===== src/rtl/pcs_am_pkg.sv =====
// Shared alignment-marker definitions for the 100GbE PCS transmit and receive paths:
// sync headers, inserter state encoding, the per-lane M0..M2 table and the AM builder.
package pcs_am_pkg;

    localparam logic [1:0] SYNC_DATA = 2'b10;
    localparam logic [1:0] SYNC_CTRL = 2'b01;

    localparam logic [0:0] ST_INSERT = 1'b0;
    localparam logic [0:0] ST_PASS   = 1'b1;

    localparam int AM_LANES_MAX = 20;

    // {M0, M1, M2} per PCS lane
    localparam logic [23:0] AM_TABLE [AM_LANES_MAX] = '{
        24'hC16821, 24'h9D718E, 24'h594BE8, 24'h4D957B, 24'hF50709,
        24'hDD14C2, 24'h9A4A26, 24'h7B4566, 24'hA02476, 24'h68C9FB,
        24'hFD6C99, 24'hB99155, 24'h5CB9B2, 24'h1AF8BD, 24'h83C7CA,
        24'h3536CD, 24'hC4314C, 24'hADD6B7, 24'h5F662A, 24'hC0F0E5
    };

    // Bytes M0 M1 M2 BIP3 then their complements, above a control sync header
    function automatic logic [65:0] am_block(input logic [4:0] lane, input logic [7:0] bip);
        logic [23:0] m;
        m = AM_TABLE[lane];
        return {~bip, ~m[7:0], ~m[15:8], ~m[23:16], bip, m[7:0], m[15:8], m[23:16], SYNC_CTRL};
    endfunction

endpackage


===== src/rtl/am_bip_fold.sv =====
// Folds a 66-bit block into the 8-bit BIP contribution; the sync header
// bits land on BIP bits 3 and 4.
module am_bip_fold (
    input  logic [65:0] block_i,
    output logic [7:0]  fold_o
);

    always_comb begin
        fold_o = '0;
        for (int k = 0; k < 8; k++) begin
            fold_o = fold_o ^ block_i[2 + 8*k +: 8];
        end
        fold_o[3] = fold_o[3] ^ block_i[0];
        fold_o[4] = fold_o[4] ^ block_i[1];
    end

endmodule


===== src/rtl/am_insertion.sv =====
// Transmit alignment-marker inserter: round-robin lane assignment, AM group every
// N_BLOCKS blocks per lane, per-lane BIP accumulators updated from the output register.
module am_insertion
    import pcs_am_pkg::*;
#(
    parameter int N_LANES   = 20,
    parameter int N_BLOCKS  = 16383,
    parameter int NB_LANE   = $clog2(N_LANES),
    parameter int NB_PERIOD = $clog2(N_BLOCKS)
) (
    input  logic               i_clock,
    input  logic               i_reset,
    input  logic               i_enable,
    input  logic               i_valid,
    input  logic [65:0]        i_data,
    output logic               o_ready,
    output logic               o_valid,
    output logic [65:0]        o_data,
    output logic               o_am,
    output logic [NB_LANE-1:0] o_lane
);

    localparam int PW = (NB_PERIOD < 1) ? 1 : NB_PERIOD;

    logic [0:0]         state_q, state_d;
    logic [NB_LANE-1:0] lane_q, lane_d, lane_inc;
    logic [PW-1:0]      period_q, period_d;
    logic               o_valid_q, o_valid_d;
    logic               o_am_q, o_am_d;
    logic [65:0]        o_data_q, o_data_d;
    logic [NB_LANE-1:0] o_lane_q, o_lane_d;
    logic [7:0]         bip_q [N_LANES];
    logic [7:0]         fold;
    logic [7:0]         bip_cur;
    logic               lane_last, period_last, accept;

    am_bip_fold u_fold (
        .block_i (o_data_q),
        .fold_o  (fold)
    );

    assign lane_last   = (lane_q == NB_LANE'(N_LANES - 1));
    assign period_last = (period_q == PW'(N_BLOCKS - 1));
    assign lane_inc    = lane_last ? '0 : lane_q + 1'b1;
    assign o_ready     = (state_q == ST_PASS) && i_enable && !i_reset;
    assign accept      = i_valid && o_ready;

    // The block in the output register has not been folded into bip_q yet
    always_comb begin
        bip_cur = bip_q[lane_q];
        if (o_valid_q && (o_lane_q == lane_q)) begin
            bip_cur = o_am_q ? fold : (bip_q[lane_q] ^ fold);
        end
    end

    always_comb begin
        state_d   = state_q;
        lane_d    = lane_q;
        period_d  = period_q;
        o_valid_d = 1'b0;
        o_am_d    = 1'b0;
        o_data_d  = o_data_q;
        o_lane_d  = o_lane_q;
        if (state_q == ST_INSERT) begin
            o_valid_d = 1'b1;
            o_am_d    = 1'b1;
            o_data_d  = am_block(5'(lane_q), bip_cur);
            o_lane_d  = lane_q;
            lane_d    = lane_inc;
            if (lane_last) begin
                period_d = '0;
                state_d  = ST_PASS;
            end
        end else if (accept) begin
            o_valid_d = 1'b1;
            o_data_d  = i_data;
            o_lane_d  = lane_q;
            lane_d    = lane_inc;
            if (lane_last) begin
                period_d = period_q + 1'b1;
                if (period_last) begin
                    state_d = ST_INSERT;
                end
            end
        end
    end

    always_ff @(posedge i_clock) begin
        if (i_reset) begin
            state_q   <= ST_INSERT;
            lane_q    <= '0;
            period_q  <= '0;
            o_valid_q <= 1'b0;
            o_am_q    <= 1'b0;
            o_data_q  <= '0;
            o_lane_q  <= '0;
            for (int i = 0; i < N_LANES; i++) begin
                bip_q[i] <= '0;
            end
        end else if (i_enable) begin
            state_q   <= state_d;
            lane_q    <= lane_d;
            period_q  <= period_d;
            o_valid_q <= o_valid_d;
            o_am_q    <= o_am_d;
            o_data_q  <= o_data_d;
            o_lane_q  <= o_lane_d;
            // An AM restarts its lane's window; data blocks extend it
            if (o_valid_q) begin
                bip_q[o_lane_q] <= o_am_q ? fold : (bip_q[o_lane_q] ^ fold);
            end
        end
    end

    assign o_valid = o_valid_q && i_enable;
    assign o_am    = o_am_q && i_enable;
    assign o_data  = o_data_q;
    assign o_lane  = o_lane_q;

endmodule


===== config.mk =====
export PLATFORM = asap7
export DESIGN_NAME = am_insertion
export DESIGN_NICKNAME = d
export VERILOG_FILES = /design/src/rtl/pcs_am_pkg.sv /design/src/rtl/am_bip_fold.sv /design/src/rtl/am_insertion.sv
export SDC_FILE = /design/constraint.sdc
export NUM_CORES = 1
export LEC_CHECK = 0
export ABC_AREA = 1
export BUFFER_PORTS_ARGS = -buffer_cell BUFx3_ASAP7_75t_R
export CAP_MARGIN = 25
export CORE_ASPECT_RATIO = 1.4
export CORE_UTILIZATION = 44
export CORNER = TC
export DETAILED_ROUTE_END_ITERATION = 10
export GPL_ROUTABILITY_DRIVEN = 0
export HOLD_SLACK_MARGIN = 8.0
export SETUP_SLACK_MARGIN = 50.0
export SYNTH_ARGS = -nofsm -noshare
export SYNTH_HDL_FRONTEND = slang
export SYNTH_SLANG_ARGS = --single-unit

===== constraint.sdc =====
# times in ps, capacitances in fF
create_clock -name i_clock -period 670 [get_ports i_clock]
set_input_delay 100.5 -clock i_clock [delete_from_list [all_inputs] [get_ports i_clock]]
set_output_delay 100.5 -clock i_clock [all_outputs]
set_load 1 [all_outputs]

===== asap7_excerpts/config.mk =====
# Excerpt of asap7/config.mk
# A value set with ?= is a default, which the design's own settings replace.
export DONT_USE_CELLS          = *x1p*_ASAP7* *xp*_ASAP7*
export DONT_USE_CELLS          += SDF* ICG*
export IO_PLACER_H             ?= M4
export IO_PLACER_V             ?= M5
export MIN_ROUTING_LAYER       ?= M2
export MIN_CLK_ROUTING_LAYER   ?= M4
export MAX_ROUTING_LAYER       ?= M7

===== asap7_excerpts/tech.lef =====
# Excerpt of asap7/lef/asap7_tech_1x_201209.lef
LAYER M2
  TYPE ROUTING ;
  DIRECTION HORIZONTAL ;
  WIDTH 0.018 ;
  PITCH 0.045 0.036 ;
END M2
LAYER M3
  TYPE ROUTING ;
  DIRECTION VERTICAL ;
  PITCH 0.036 ;
  WIDTH 0.018 ;
END M3
LAYER M4
  TYPE ROUTING ;
  DIRECTION HORIZONTAL ;
  PITCH 0.048 ;
  WIDTH 0.024 ;
END M4
LAYER M5
  TYPE ROUTING ;
  DIRECTION VERTICAL ;
  PITCH 0.048 ;
  WIDTH 0.024 ;
END M5
LAYER M6
  TYPE ROUTING ;
  DIRECTION HORIZONTAL ;
  PITCH 0.064 ;
  WIDTH 0.032 ;
END M6
LAYER M7
  TYPE ROUTING ;
  DIRECTION VERTICAL ;
  PITCH 0.064 ;
  WIDTH 0.032 ;
  TYPE ROUTING ;
  DIRECTION VERTICAL ;
END M7
# Excerpt of asap7/lef/asap7sc7p5t_28_R_1x_220121a.lef
SITE asap7sc7p5t
  CLASS CORE ;
  SIZE 0.054 BY 0.270 ;
END asap7sc7p5t

===== asap7_excerpts/setRC.tcl =====
# Excerpt of asap7/setRC.tcl
# Resistance in kohm and capacitance in fF, per um of wire. Final timing uses extracted values instead.
set_layer_rc -layer M2 -resistance 4.62311E-02 -capacitance 1.84542E-01
set_layer_rc -layer M3 -resistance 3.63251E-02 -capacitance 1.53955E-01
set_layer_rc -layer M4 -resistance 2.03083E-02 -capacitance 1.89434E-01
set_layer_rc -layer M5 -resistance 1.93005E-02 -capacitance 1.71593E-01
set_layer_rc -layer M6 -resistance 1.18619E-02 -capacitance 1.76146E-01
set_layer_rc -layer M7 -resistance 1.25311E-02 -capacitance 1.47030E-01
set_wire_rc -signal -resistance 3.23151E-02 -capacitance 1.73323E-01
set_wire_rc -clock -resistance 5.13971E-02 -capacitance 1.44549E-01

===== asap7_excerpts/cells.lib =====
/* An excerpt, not the whole library; the values are those that the flow read. It holds, for a
   selection of cell families, the type with the most total area after synthesis of run 1. It also
   covers part of the worst setup path after synthesis of run 1. Delay tables are given for some
   arcs of that path. Where several tables fit an arc's edges, the slowest sets its delay; tables
   that set no delay on this path are left out. Units and nominal conditions, the same in each file,
   are given once. Everything else is left out. */
/* asap7/lib/NLDM/asap7sc7p5t_AO_RVT_TT_nldm_211120.lib.gz */
library (asap7sc7p5t_AO_RVT_TT_nldm_211120) {
  delay_model : table_lookup;
  capacitive_load_unit (1,ff);
  leakage_power_unit : "1pW";
  time_unit : "1ps";
  voltage_unit : "1V";
  input_threshold_pct_fall : 50;
  input_threshold_pct_rise : 50;
  nom_temperature : 25;
  nom_voltage : 0.7;
  output_threshold_pct_fall : 50;
  output_threshold_pct_rise : 50;
  slew_lower_threshold_pct_fall : 10;
  slew_lower_threshold_pct_rise : 10;
  slew_upper_threshold_pct_fall : 90;
  slew_upper_threshold_pct_rise : 90;
  operating_conditions (PVT_0P7V_25C) {
    process : 1;
    temperature : 25;
    voltage : 0.7;
  }
  lu_table_template (delay_template_7x7_x1) {
    variable_1 : input_net_transition;
    variable_2 : total_output_net_capacitance;
  }
  cell (AOI21x1_ASAP7_75t_R) {
    area : 0.11664;
    leakage_power () {
      value : 126.959;
    }
    pin (Y) {
      direction : output;
      function : "(!A1 * !B) + (!A2 * !B)";
      timing () {
        related_pin : "B";
        timing_sense : negative_unate;
        timing_type : combinational;
        when : "(A1 * !A2)";
        cell_rise (delay_template_7x7_x1) {
          index_1 ("5, 10, 20, 40, 80, 160, 320");
          index_2 ("0.36, 0.72, 1.44, 2.88, 5.76, 11.52, 23.04");
          values ( \
            "8.80199, 10.2761, 13.1697, 18.8431, 30.0584, 52.3643, 96.8933", \
            "10.3047, 11.7541, 14.7002, 20.4118, 31.6265, 53.9589, 98.4339", \
            "13.0771, 14.8806, 17.9231, 23.5692, 34.8207, 57.2122, 101.641", \
            "16.8376, 19.17, 23.2923, 30.0869, 41.5055, 63.7484, 108.211", \
            "21.7051, 24.8988, 30.3837, 39.5375, 54.1464, 77.5279, 121.396", \
            "28.1571, 32.4026, 39.7459, 52.1511, 71.3536, 102.296, 149.052", \
            "36.7224, 42.3474, 52.0501, 68.4358, 94.4841, 135.466, 197.9" \
          );
        }
      }
    }
    pin (A1) {
      direction : input;
      capacitance : 1.11252;
    }
    pin (A2) {
      direction : input;
      capacitance : 0.963289;
    }
    pin (B) {
      direction : input;
      capacitance : 1.13437;
    }
  }
}
/* asap7/lib/NLDM/asap7sc7p5t_INVBUF_RVT_TT_nldm_220122.lib.gz */
library (asap7sc7p5t_INVBUF_RVT_TT_nldm_211120) {
  lu_table_template (delay_template_7x7_x1) {
    variable_1 : input_net_transition;
    variable_2 : total_output_net_capacitance;
  }
  cell (BUFx6f_ASAP7_75t_R) {
    area : 0.1458;
    pin (Y) {
      direction : output;
      function : "A";
      timing () {
        related_pin : "A";
        timing_sense : positive_unate;
        timing_type : combinational;
        cell_fall (delay_template_7x7_x1) {
          index_1 ("5, 10, 20, 40, 80, 160, 320");
          index_2 ("2.88, 5.76, 11.52, 23.04, 46.08, 92.16, 184.32");
          values ( \
            "15.8558, 18.1043, 21.8641, 28.5753, 41.4033, 66.7055, 117.228", \
            "17.6858, 19.9362, 23.7036, 30.4251, 43.2495, 68.5685, 119.083", \
            "21.2604, 23.4789, 27.2467, 33.9522, 46.7578, 72.028, 122.543", \
            "27.2737, 29.6023, 33.501, 40.2615, 53.0502, 78.4474, 128.971", \
            "35.5785, 38.1133, 42.1747, 49.1103, 61.9839, 87.2891, 137.748", \
            "46.8189, 49.6562, 54.0969, 61.3466, 74.2953, 99.6163, 150.213", \
            "62.2754, 65.5446, 70.569, 78.3292, 91.6669, 116.761, 167" \
          );
        }
      }
    }
    pin (A) {
      direction : input;
      capacitance : 1.20287;
    }
  }
}
/* asap7/lib/NLDM/asap7sc7p5t_OA_RVT_TT_nldm_211120.lib.gz */
library (asap7sc7p5t_OA_RVT_TT_nldm_211120) {
  cell (OAI21x1_ASAP7_75t_R) {
    area : 0.11664;
    leakage_power () {
      value : 140.085;
    }
    pin (Y) {
      direction : output;
      function : "(!A1 * !A2) + (!B)";
    }
    pin (A1) {
      direction : input;
      capacitance : 1.1124;
    }
    pin (A2) {
      direction : input;
      capacitance : 0.952497;
    }
    pin (B) {
      direction : input;
      capacitance : 1.25069;
    }
  }
}
/* asap7/lib/NLDM/asap7sc7p5t_SEQ_RVT_TT_nldm_220123.lib */
library (asap7sc7p5t_SEQ_RVT_TT_nldm_220123) {
  cell (DFFHQNx1_ASAP7_75t_R) {
    area : 0.2916;
    leakage_power () {
      value : 229.737;
    }
    pin (QN) {
      direction : output;
      function : "IQN";
    }
    pin (CLK) {
      direction : input;
      capacitance : 0.474736;
    }
    pin (D) {
      direction : input;
      capacitance : 0.558822;
    }
    ff (IQN,IQNN) {
      clocked_on : "CLK";
      next_state : "!D";
    }
  }
}
/* asap7/lib/NLDM/asap7sc7p5t_SIMPLE_RVT_TT_nldm_211120.lib.gz */
library (asap7sc7p5t_SIMPLE_RVT_TT_nldm_211120) {
  lu_table_template (delay_template_7x7_x1) {
    variable_1 : input_net_transition;
    variable_2 : total_output_net_capacitance;
  }
  cell (AND3x1_ASAP7_75t_R) {
    area : 0.08748;
    pin (Y) {
      direction : output;
      function : "(A * B * C)";
      timing () {
        related_pin : "A";
        timing_sense : positive_unate;
        timing_type : combinational;
        cell_rise (delay_template_7x7_x1) {
          index_1 ("5, 10, 20, 40, 80, 160, 320");
          index_2 ("0.72, 1.44, 2.88, 5.76, 11.52, 23.04, 46.08");
          values ( \
            "21.9032, 25.6856, 32.1542, 43.9193, 66.7778, 112.209, 202.934", \
            "23.199, 27.0287, 33.423, 45.264, 68.1175, 113.545, 204.27", \
            "26.0651, 29.7847, 36.242, 48.0587, 70.9473, 116.391, 207.117", \
            "30.938, 34.7693, 41.3084, 53.1461, 75.9972, 121.454, 212.187", \
            "37.527, 41.366, 47.9587, 60.032, 83.1851, 128.678, 219.423", \
            "46.8281, 50.8046, 57.4809, 69.4922, 92.6312, 138.593, 229.408", \
            "59.5596, 63.9331, 70.9588, 83.0421, 106.127, 151.84, 243.007" \
          );
        }
      }
    }
    pin (A) {
      direction : input;
      capacitance : 0.589755;
    }
    pin (B) {
      direction : input;
      capacitance : 0.553015;
    }
    pin (C) {
      direction : input;
      capacitance : 0.55229;
    }
  }
  cell (NAND2x1_ASAP7_75t_R) {
    area : 0.08748;
    leakage_power () {
      value : 91.2355;
    }
    pin (Y) {
      direction : output;
      function : "(!A) + (!B)";
    }
    pin (A) {
      direction : input;
      capacitance : 0.990183;
    }
    pin (B) {
      direction : input;
      capacitance : 0.990331;
    }
  }
}

# Yosys cells after proc, flatten, opt, wreduce, memory -nomap -nowiden
# Memory sizes are Yosys's and may differ from the RTL's. A register that Yosys moved wholly into a read port is not among the register bits.
# Cells that the tools add are included.
# classes
eq_ne	5
reduce_logical	11
order_cmp	1
bitwise_logic	16
addsub	2
mux	37
# ops
operator	n
$mux 66	2
$xor 8x8->8	9
$mux 14	4
$mux 5	10
$mux 24	2
$mux 8	4
$not 8->8	4
$mux 1	15
$add 14x1->14 const B	1
$eq 14x14->1 const B	1
$reduce_or 8->1	1
$ge 6x6->1 const B	1
$logic_and 1x1->1	6
$not 5->6	1
$add 5x1->5 const B	1
$eq 5x5->1	1
$eq 5x5->1 const B	1
$reduce_and 4->1	1
$ne 2x1->1 const B	1
$ne 2x2->1 const B	1
$reduce_and 2->1	1
$reduce_bool 2->1	1
$xor 1x1->1	2
$logic_not 1->1	1
# word_totals
mem_bits_rw	160
register_bits	93
n_memories	2
wordCells	81
in_bits	70
rom_bits	768
output_inout_bits	74
# mem_list
name	depth	word_bits	rd	rd_clocked_by_memory_dff	wr	line	rtl
(no name shown)	32	24	1	0	0	pcs_am_pkg.sv:24	m = AM_TABLE[lane];
bip_q	20	8	2	2	20	am_insertion.sv:32	logic [7:0] bip_q [N_LANES];

# Longest topological paths before layout
# Gate-level depths: netlist of run 1.
# depth
ltp_word	13
depth_mapped	14

# Cells and area by module
# Synthesis of run 1 repeated with hierarchy kept, for this count alone.
# hier_totals
cells_unflattened	3080
hier_area_um2	362.430
# modules_own_cells
mod	n_inst	area_per_inst_um2	cells_per_inst
am_insertion	1	350.387	3000
am_bip_fold	1	12.043	80

# Least setup slack after synthesis of run 1
# OpenSTA, ideal clock, no wires.
# synth_timing
path_type	input to register
from	input i_reset
to	memory bip_q[22][5]
t_required_ps	648.9
slack_ps	318.8
stages	9
n_path_buf	4
arrival_ps	330.1
cell_sequence	BUFx6f > INVx2 > BUFx2 > AND3x2 > AND3x1 > BUFx2 > BUFx2 > NOR2x1 > AOI21x1
# synth_lines
element	line	rtl
from (decl)	am_insertion.sv:12	input logic i_reset,
to (decl)	am_insertion.sv:32	

# Use of the excerpt's cells after synthesis of run 1
# synth_cell_usage
cell_type	n	area_um2
DFFHQNx1	359	104.684
AOI21x1	387	45.140
NAND2x1	480	41.990
OAI21x1	313	36.508
BUFx6f	31	4.520
AND3x1	40	3.499
other types (34)	1440	121.772
total	3050	358.114

# Cell delays on the worst setup path before layout of run 1
# OpenSTA, ideal clock, no wires.
# synth_path_start
path_type	input to register
input_arrival_ps	100.5
# synth_path_arcs
cell_type	arc	edge_in_out	input_slew_ps	fanout	load_cap_fF	cell_delay_ps	t_out_ps
BUFx6f	A to Y	fall to fall	0.0	7	4.47	15.3	115.8
INVx2	A to Y	fall to rise	9.8	2	1.09	7.5	123.3
BUFx2	A to Y	rise to rise	7.6	10	6.42	28.8	152.1
AND3x2	C to Y	rise to rise	31.7	8	4.59	41.5	193.6
AND3x1	A to Y	rise to rise	28.3	1	0.53	27.1	220.7
BUFx2	A to Y	rise to rise	12.2	7	6.64	30.8	251.5
BUFx2	A to Y	rise to rise	32.7	10	10.82	45.2	296.8
NOR2x1	B to Y	rise to fall	50.9	1	1.13	19.3	316.1
AOI21x1	B to Y	fall to rise	20.0	1	0.56	14.1	330.1
# synth_capture
arrival_ps	330.1
t_required_ps	648.9
slack_ps	318.8

==> results of run 1 <==
-- state kept, by name, indices dropped and copies added, names as in the netlist, named ones only --
register / flops
bip_q: 256
o_data: 66
period_q: 14
lane_q: 5
o_lane: 5
o_am_q: 1
o_valid_q: 1
state_q: 1
-- worst max-delay path: stages, from the launching register on --
cell      delay, ps
DFFHQNx3        108
BUFx10           53
BUFx24           54
NAND2x1          41
AO21x1           27
NAND2x1          18
AOI21x1          16
AOI21x1          17
NAND2x1          45
AND2x2           35
OAI21x1          10
AOI21x1          13
-- final cells by class --
type | instances | area, um2
clock inverters | 5 | 0.452
flip-flops and latches | 359 | 105
inverters | 421 | 18.7
multi-input cells | 2057 | 215
well taps | 248 | 7.23
clock buffers | 30 | 7.93
repair buffers | 176 | 16.4
fillers | 4107 | 436
-- worst paths after layout --
| check | end | startpoint | slack (ps) |
|---|---|---|---|
| setup reg to reg | o_data[31] | register | 119 |
| hold / removal | o_data[62] | i_data[62] | 28 |
| setup / recovery | o_data[31] | register | 119 |
| hold reg to reg | period_q[10] | period_q[10] | 58 |
-- Yosys cell counts (all sizes together) (42+ instances only) --
cell    instances
AND2           79
AND3           42
AO21          212
AOI21         387
BUF           213
DFFHQN        359
INV           421
NAND2         507
NOR2          174
OA21          188
OAI21         313
XOR2           52
-- per-layer routing --
layer  vias up  part of all wire (%)
M1        9804                     -
M2       14679                    33
M3        1562                    56
M4         114                   8.2
M5           2                   2.5
M6           2                     0
M7           -                 0.090
-- report_power, final --
| group | total (mW) | internal, mW | switching [mW] |
|---|---|---|---|
| logic | 0.556 | 0.179 | 0.377 |
| clock network | 0.488 | 0.252 | 0.237 |
| registers | 0.676 | 0.658 | 0.0180 |
-- cell families after synthesis --
family | after synthesis | share of synthesized area, %
AO/OA/AOI/OAI | 1150 | 35.5
XOR/XNOR | 67 | 3.00
flip-flops | 359 | 29.2
AND/OR/NAND/NOR | 840 | 21.5
buffers and inverters | 634 | 10.8
-- cell usage in the layout, fill, tap and decap left out, types with 14 or more instances in the layout --
| master | count |
|---|---|
| AOI21x1 | 387 |
| NAND2x2 | 27 |
| NOR2x1 | 173 |
| NAND2x1 | 480 |
| OA21x2 | 188 |
| OR3x1 | 21 |
| XOR2x2 | 52 |
| OAI21x1 | 313 |
| AND2x2 | 61 |
| INVx1 | 410 |
| XNOR2x2 | 15 |
| DFFHQNx1 | 353 |
| BUFx3 | 166 |
| AND3x1 | 40 |
| AND2x4 | 18 |
| AO21x1 | 212 |
| AOI221x1 | 14 |
| BUFx16f | 18 |
-- stage by stage --
stage	power, mW	utilization, %
after floorplan	1.20	-
after global placement	1.25	44.8
after detailed placement	1.25	44.8
after CTS	1.72	45.9
after global routing	1.76	45.9
final	1.72	45.9
==> flow_metrics.env, run 1 <==
export IMPL_max_freq_ghz=1.82
export IMPL_reg2regPathDepth=11
export IMPL_synth_area_leaders="DFFHQNx1 (29%), AOI21x1 (13%), NAND2x1 (12%), OAI21x1 (10%), OA21x2 (5.4%)"
export IMPL_fin_nets=3105
export IMPL_finalSetupTns_ps=0
export IMPL_vdd_drop_max_v=0.00243
export IMPL_clock_path_buffers=3
export IMPL_ant_nets=0
export IMPL_synth_top_cell_area_share_pct=29.2
export IMPL_yosys_warnings=1
export IMPL_floorplan_initialDensity_pct=44.4
export IMPL_setup_viol=0
export IMPL_m4_usage_pct=2.36
export IMPL_worst_slack_ps=119
export IMPL_fin_crit_ps=551
export IMPL_num_antenna_cells=0
export IMPL_place_area_um2=362
export IMPL_hold_viol_final=0
export IMPL_rows=124
export IMPL_top_usage_layer="M3"
export IMPL_synth_top_cell_by_area="DFFHQNx1"
export IMPL_worst_setup_path_type="register to register"
export IMPL_fin_skew_ps=10.5
export IMPL_cts_sinks=359
export IMPL_ys_seq_area_share_pct=29.2
export IMPL_post_cts_setup_buffers=0
export IMPL_m4_length_um=827
export IMPL_io_pins=144
export IMPL_timing_slew_headroom_pct=0.622
export IMPL_layout_cells_non_filler=3296
export IMPL_numCtsBuffers=20
export IMPL_slew_violations=0
export IMPL_cp_required_ps=741
export IMPL_routed_wirelength_um=10000
export IMPL_die_area_um2=934
export IMPL_area_delta_synth_final_pct=3.41
export IMPL_grtUsagem2_pct=25.9
export IMPL_grt_total_usage_pct=12.8
export IMPL_synthCells=3050
export IMPL_holdBufCountCts=0
export IMPL_vias=26163
export IMPL_hold_path_class="input port to register"
export IMPL_ys_flop_type="DFFHQNx1"
export IMPL_wl_per_cell_um=3.04
export IMPL_wl_m3_um=5600
export IMPL_hold_path_depth=3
export IMPL_cts_tree="done"
export IMPL_async_flop_share_pct=0
export IMPL_vias_per_cell=7.94
export IMPL_grt_pass1_wl_um=14500
export IMPL_worst_path_max_fanout=53
export IMPL_grt_ovfl_total=0
export IMPL_wl_m2_um=3330
export IMPL_fin_hold_ws_ps=27.9
export IMPL_cts_clk_slew_worst_paths_ps=18
export IMPL_chipWidth_um=26.1
export IMPL_synth_distinct_cells=40
export IMPL_drc=0
export IMPL_rsz0062_at_grt="false"
export IMPL_drive_gt1_share_pct=19.8
export IMPL_grt_pass1_vias=23425
export IMPL_yosys_register_bits=359
export IMPL_timing_final_crit_share_pct=82.2
export IMPL_cts_resized=0
export IMPL_status="finished clean"
export IMPL_grt_start_max_net_pins=106
export IMPL_place_inst=3260
export IMPL_finalInstanceArea_um2=370
export IMPL_core_area_um2=806
export IMPL_drt_iter0_markers=417
export IMPL_grt_use_m3_pct=30.3
export IMPL_avgSynthCellArea_um2=0.117
export IMPL_p_per_area_nw_per_um2=4650
export IMPL_start_kind="register"
export IMPL_max_cap_violations=0
export IMPL_io_buffers=143
export IMPL_clock_latency_ps=96
export IMPL_dp_hpwl_um=7050
export IMPL_synth_area_um2=358
export IMPL_worstSetupEndpointType="register"
export IMPL_htreeDepth=1
export IMPL_die_h_um=35.8
export IMPL_worst_pin_slew_ps=318
export IMPL_post_place_ws_ps=150
export IMPL_clock_root_buffer="BUFx8"
export IMPL_crit_arrival_ps=622
export IMPL_p_leak_nw=341
export IMPL_firstDrtPassIters=4
export IMPL_syn_nets=3120
Power figures use the tool's default switching activity.
==> run 2, diff against run 1 <==
--- a/config.mk
+++ b/config.mk
@@ -5,7 +5,7 @@
 export SDC_FILE = /design/constraint.sdc
 export NUM_CORES = 1
 export LEC_CHECK = 0
-export ABC_AREA = 1
+export ABC_AREA = 0
 export BUFFER_PORTS_ARGS = -buffer_cell BUFx3_ASAP7_75t_R
 export CAP_MARGIN = 25
 export CORE_ASPECT_RATIO = 1.4
==> constraint.sdc (replaced) <==
# times in ps, capacitances in fF
create_clock -name i_clock -period 521 [get_ports i_clock]
set_input_delay 78.15 -clock i_clock [delete_from_list [all_inputs] [get_ports i_clock]]
set_output_delay 78.15 -clock i_clock [all_outputs]
set_load 1 [all_outputs]
==> run 2 against run 1 <==
Count of clock-buffer cells in the layout rose by 3. Routed wire length increased by 1.3%. Sequential cell count is the same. Core utilization grew 0.73 points. Fmax increased by 14%. Largest power group unchanged.
==> flow_metrics.env, run 2 <==
export IMPL_grt_total_usage_pct=12.9
export IMPL_final_common_cell="DFFHQNx1"
export IMPL_floorplan_initialDensity_pct=44.4
export IMPL_cts_tree="done"
export IMPL_vias_per_cell=8.68
export IMPL_seq_power_share_pct=38.3
export IMPL_setup_viol=0
export IMPL_cts_clk_slew_worst_paths_ps=19
export IMPL_switching_share_pct=36.5
export IMPL_synth_common_cells="DFFHQNx1 (359), OA211x2 (299), NAND2x1 (274)"
export IMPL_drc=0
export IMPL_power_internal_mw=1.45
export IMPL_rows=122
export IMPL_crit_arrival_ps=558
export IMPL_async_flop_share_pct=0
export IMPL_slew_violations=0
export IMPL_die_area_um2=901
export IMPL_start_kind="register"
export IMPL_grt_pass1_vias=23431
export IMPL_finalSetupTns_ps=0
export IMPL_wl_m2_um=3330
export IMPL_wl_m3_um=5650
export IMPL_num_antenna_cells=0
export IMPL_die_h_um=35.1
export IMPL_core_area_um2=777
export IMPL_yosys_warnings=1
export IMPL_synth_area_um2=345
export IMPL_wl_per_cell_um=3.31
export IMPL_highest_layer="M7"
export IMPL_p_per_area_nw_per_um2=6300
export IMPL_ff_latch_area_um2=105
export IMPL_clock_latency_ps=96
export IMPL_avgSynthCellArea_um2=0.123
export IMPL_post_place_ws_ps=64.1
export IMPL_synth_top_cell_by_area="DFFHQNx1"
export IMPL_nFillCells=3900
export IMPL_synth_top_cell_area_share_pct=30.4
export IMPL_grt_start_max_net_pins=89
export IMPL_fin_skew_ps=12.1
export IMPL_ys_seq_area_share_pct=30.4
export IMPL_place_inst=3030
export IMPL_synthCells=2807
export IMPL_cp_required_ps=594
export IMPL_ys_flop_type="DFFHQNx1"
export IMPL_utilization_pct=46.7
export IMPL_worst_slack_ps=36.0
export IMPL_fin_nets=2883
export IMPL_timing_final_crit_share_pct=93.1
export IMPL_p_comb_share_pct=33.3
export IMPL_hold_viol_final=0
export IMPL_m4_length_um=843
export IMPL_htreeDepth=1
export IMPL_p_leak_nw=353
export IMPL_layout_cells_non_filler=3071
export IMPL_area_delta_synth_final_pct=5.15
export IMPL_layout_common_cells="DFFHQNx1 (354), OA211x2 (299), NAND2x1 (274), INVx1 (267), BUFx3 (216)"
export IMPL_hold_path_class="input port to register"
export IMPL_io_pins=144
export IMPL_rsz0062_at_grt="false"
export IMPL_regMostFlops="bip_q"
export IMPL_chipWidth_um=25.7
export IMPL_fin_crit_ps=485
export IMPL_fin_hold_ws_ps=23.3
export IMPL_syn_nets=2877
export IMPL_worst_pin_slew_ps=259
export IMPL_vias=26657
export IMPL_status="finished clean"
export IMPL_worst_setup_path_type="register to register"
export IMPL_power_total_mw=2.28
export IMPL_clock_path_buffers=3
export IMPL_io_buffers=143
export IMPL_vdd_drop_max_v=0.00278
export IMPL_timing_slew_headroom_pct=19.0
export IMPL_yosys_register_bits=359
export IMPL_worst_path_max_fanout=62
export IMPL_drt_iter0_markers=804
export IMPL_synth_most_common_cell="DFFHQNx1"
export IMPL_ant_nets=0
export IMPL_dp_hpwl_um=7430
export IMPL_place_area_um2=353
export IMPL_max_freq_ghz=2.06
export IMPL_grt_pass1_wl_um=14400
export IMPL_routed_wirelength_um=10200
export IMPL_worstSetupEndpointType="register"
export IMPL_p_sw_uw=834
export IMPL_multiInputGateArea_um2=207
export IMPL_finalInstanceArea_um2=363
export IMPL_max_cap_violations=0
export IMPL_firstDrtPassIters=4
export IMPL_synth_distinct_cells=38
export IMPL_largest_reg_flops=256
export IMPL_cts_sinks=359
export IMPL_drive_gt1_share_pct=35.2
export IMPL_grt_ovfl_total=0
export IMPL_synth_area_leaders="DFFHQNx1 (30%), OA211x2 (10%), NAND2x1 (7.0%), OAI22x1 (5.2%), OR3x1 (4.5%)"
export IMPL_clockPowerShare_pct=28.4
export IMPL_numCtsBuffers=21
export IMPL_clock_root_buffer="BUFx8"
## run 2: layout make-up
| type | instances | area share, % |
|---|---|---|
| Tap cell | 244 | 1.96 |
| Multi-Input combinational cell | 1919 | 57.1 |
| Clock buffer | 33 | 2.34 |
| Clock inverter | 4 | 0.117 |
| Timing Repair Buffer | 238 | 6.20 |
| Inverter | 274 | 3.34 |
| Sequential cell | 359 | 28.9 |
## run 2: repair_timing
action	in CTS	in global routing
resized for setup	0	2
hold buffers	1	0
setup endpoints to repair	0	111
hold endpoints to repair	1	0
setup buffers	0	3
## run 2: worst max-delay path: stages, from the launching register on
cell      delay (ps)
DFFHQNx3          80
BUFx6f            29
BUFx10            30
OA211x2           62
OR3x1             35
NAND3x1           20
AO221x1           33
XOR2x2            55
BUFx3             45
OAI22x1           14
## run 2: logic make-up after synthesis
family / after synthesis / synth area share (%)
XOR/XNOR: 79 / 3.67
buffers and inverters: 529 / 9.58
flip-flops: 359 / 30.4
AND/OR/NAND/NOR: 924 / 24.1
AO/OA/AOI/OAI: 916 / 32.3
## run 2: path summary, 6_finish.rpt
path | start | end | slack [ps] | cells after the start
hold reg to reg | bip_q[12][0] | bip_q[12][0] | 53 | 1
setup / recovery | register | bip_q[13][5] | 36 | 9
setup reg to reg | register | bip_q[13][5] | 36 | 9
hold / removal | i_data[16] | o_data[16] | 23 | 4
## run 2: metal layers
| metal | global-route usage, % | vias to the layer above |
|---|---|---|
| M7 | 0 | - |
| M1 | - | 9757 |
| M4 | 2.19 | 172 |
| M2 | 25.5 | 15028 |
| M6 | 0 | 8 |
| M3 | 31.2 | 1684 |
| M5 | 3.01 | 8 |
## run 2: power by group through the flow
| stage | Sequential [mW] | Clock [mW] | Combinational [mW] |
|---|---|---|---|
| after floorplan | 0.895 | 0 | 0.662 |
| after global placement | 0.904 | 0 | 0.747 |
| after detailed placement | 0.904 | 0 | 0.752 |
| after CTS | 0.877 | 0.652 | 0.753 |
| after global routing | 0.874 | 0.673 | 0.781 |
| final | 0.875 | 0.648 | 0.761 |
==> run 3, diff against run 2 <==
--- a/config.mk
+++ b/config.mk
@@ -9,11 +9,12 @@
 export BUFFER_PORTS_ARGS = -buffer_cell BUFx3_ASAP7_75t_R
 export CAP_MARGIN = 25
 export CORE_ASPECT_RATIO = 1.4
-export CORE_UTILIZATION = 44
+export CORE_UTILIZATION = 60
 export CORNER = TC
 export DETAILED_ROUTE_END_ITERATION = 10
 export GPL_ROUTABILITY_DRIVEN = 0
 export HOLD_SLACK_MARGIN = 8.0
+export PLACE_DENSITY = 0.8
 export SETUP_SLACK_MARGIN = 50.0
 export SYNTH_ARGS = -nofsm -noshare
 export SYNTH_HDL_FRONTEND = slang
==> run 3 against run 2 <==
Clock power about the same. Sequential share of layout area up 0.22 points. Core utilization up 17 points. Total power down 0.39%. Sequential power about the same. Register-to-register slack better by 7 ps. Final cell count down 2.0%. Count of clock-buffer cells in the layout down 2. Fmax up 1.5%. Global-route usage up 3.1 points. Largest cell class unchanged. Largest power group unchanged.
==> flow_metrics.env, run 3 (same netlist as run 2, synthesis figures left out) <==
export IMPL_hold_path_class="input port to register"
export IMPL_p_per_area_nw_per_um2=6320
export IMPL_grt_start_max_net_pins=113
export IMPL_timing_slew_headroom_pct=31.7
export IMPL_fin_crit_ps=478
export IMPL_timing_final_crit_share_pct=91.7
export IMPL_cp_required_ps=604
export IMPL_worstHoldStart="i_data[13]"
export IMPL_worstHoldEndpoint="o_data[13]"
export IMPL_grt_pass1_vias=24224
export IMPL_grt_total_usage_pct=16.0
export IMPL_grt_pass1_wl_um=13800
export IMPL_numCtsBuffers=20
export IMPL_drive_gt1_share_pct=34.6
export IMPL_post_cts_setup_buffers=0
export IMPL_firstDrtPassIters=6
export IMPL_regMostFlops="bip_q"
export IMPL_cts_tree="done"
export IMPL_cts_sinks=359
export IMPL_wl_per_cell_um=3.11
export IMPL_crit_arrival_ps=561
export IMPL_worst_pin_slew_ps=218
export IMPL_hold_path_depth=4
export IMPL_m4_length_um=1280
export IMPL_finalSetupTns_ps=0
export IMPL_clock_path_buffers=3
export IMPL_fin_skew_ps=13.7
export IMPL_io_pins=144
export IMPL_dp_hpwl_um=6710
export IMPL_io_buffers=143
export IMPL_final_common_cell="DFFHQNx1"
export IMPL_vias=26915
export IMPL_vdd_drop_max_v=0.00360
export IMPL_chipWidth_um=22.3
export IMPL_die_area_um2=676
export IMPL_worstSetupEndpointType="register"
export IMPL_start_kind="register"
export IMPL_vias_per_cell=8.94
export IMPL_area_delta_synth_final_pct=4.35
export IMPL_status="finished clean"
export IMPL_die_h_um=30.4
export IMPL_rows=104
export IMPL_core_area_um2=567
export IMPL_reg2regPathDepth=9
export IMPL_drc=0
export IMPL_grt_ovfl_total=0
export IMPL_r2r_slack_ps=43
export IMPL_clock_latency_ps=97
export IMPL_hold_viol_final=0
export IMPL_setup_viol=0
export IMPL_drt_iter0_markers=879
export IMPL_routed_wirelength_um=9350
export IMPL_worstReg2RegEnd="bip_q[13][0]"
export IMPL_floorplan_initialDensity_pct=60.8
export IMPL_max_freq_ghz=2.09
export IMPL_rsz0062_at_grt="false"
export IMPL_p_leak_nw=350
export IMPL_wl_m3_um=4790
export IMPL_post_place_ws_ps=74.3
export IMPL_max_cap_violations=0
export IMPL_fin_hold_ws_ps=20.9
export IMPL_worst_setup_path_type="register to register"
export IMPL_wl_m2_um=2780
export IMPL_ant_nets=0
export IMPL_fin_nets=2858
export IMPL_clock_root_buffer="BUFx8"
export IMPL_slew_violations=0
export IMPL_htreeDepth=1
export IMPL_cts_clk_slew_worst_paths_ps=25
export IMPL_num_antenna_cells=0
export IMPL_worst_path_max_fanout=68
export IMPL_largest_reg_flops=256
export IMPL_power_total_mw=2.27
export IMPL_worst_slack_ps=43.1
export IMPL_layout_common_cells="DFFHQNx1 (354), OA211x2 (299), NAND2x1 (273), INVx1 (267), BUFx3 (191)"
[run 3: worst max path at each step]
stage | endpoint | depth (start not counted) | from | slack, ps
after floorplan | bip_q[4][4] | 9 | i_enable | 166
after global placement | bip_q[24][4] | 7 | register | 76
after detailed placement | bip_q[28][4] | 7 | register | 74
after CTS | bip_q[28][4] | 7 | register | 72
after global routing | bip_q[24][4] | 8 | register | 51
final | bip_q[13][0] | 9 | register | 43
[run 3: final cells by class]
| type | count | area, um2 |
|---|---|---|
| sequential | 359 | 105 |
| multi-input combinational | 1919 | 207 |
| clock inverter | 5 | 0.714 |
| inverter | 274 | 12.1 |
| clock buffer | 31 | 8.37 |
| timing repair buffer | 214 | 20.6 |
| tap | 208 | 6.07 |
| fill | 2845 | 207 |
[run 3: per-layer routing]
metal / part of all wire, % / vias to the layer above / GRT usage (%)
M2: 30 / 14559 / 33.0
M5: 5.2 / 6 / 5.55
M1: - / 9707 / -
M3: 51 / 2343 / 34.8
M4: 14 / 298 / 4.08
M7: 0.053 / - / 0.0904
M6: 0.011 / 2 / 0
[run 3: report_power, final]
part | total (mW) | switching [mW] | internal, mW
Clock | 0.645 | 0.302 | 0.343
Combinational | 0.756 | 0.497 | 0.259
Sequential | 0.872 | 0.0252 | 0.847
[run 3: metrics by stage]
step                cell area (um2)  instances  utilization [%]
CTS                             360       3010             63.5
detailed placement              351       2973             61.8
floorplan                       345       2807                -
finish                          360       3010             63.5
global route                    360       3010             63.5
global placement                351       2973             61.8
[run 3: repair_timing]
action / in CTS / in global routing
hold endpoints to repair: 1 / 0
endpoints found under the setup margin: 0 / 137
hold buffers: 1 / 0
resized for setup: 0 / 1
[run 3: worst max-delay path, stage by stage, from the launching register on]
cell,delay [ps]
DFFHQNx3,87
BUFx10,42
NAND2x1,31
OA211x2,33
AOI211x1,16
OA31x2,35
AO221x1,32
XOR2x2,65
BUFx6f,47
OAI22x1,21
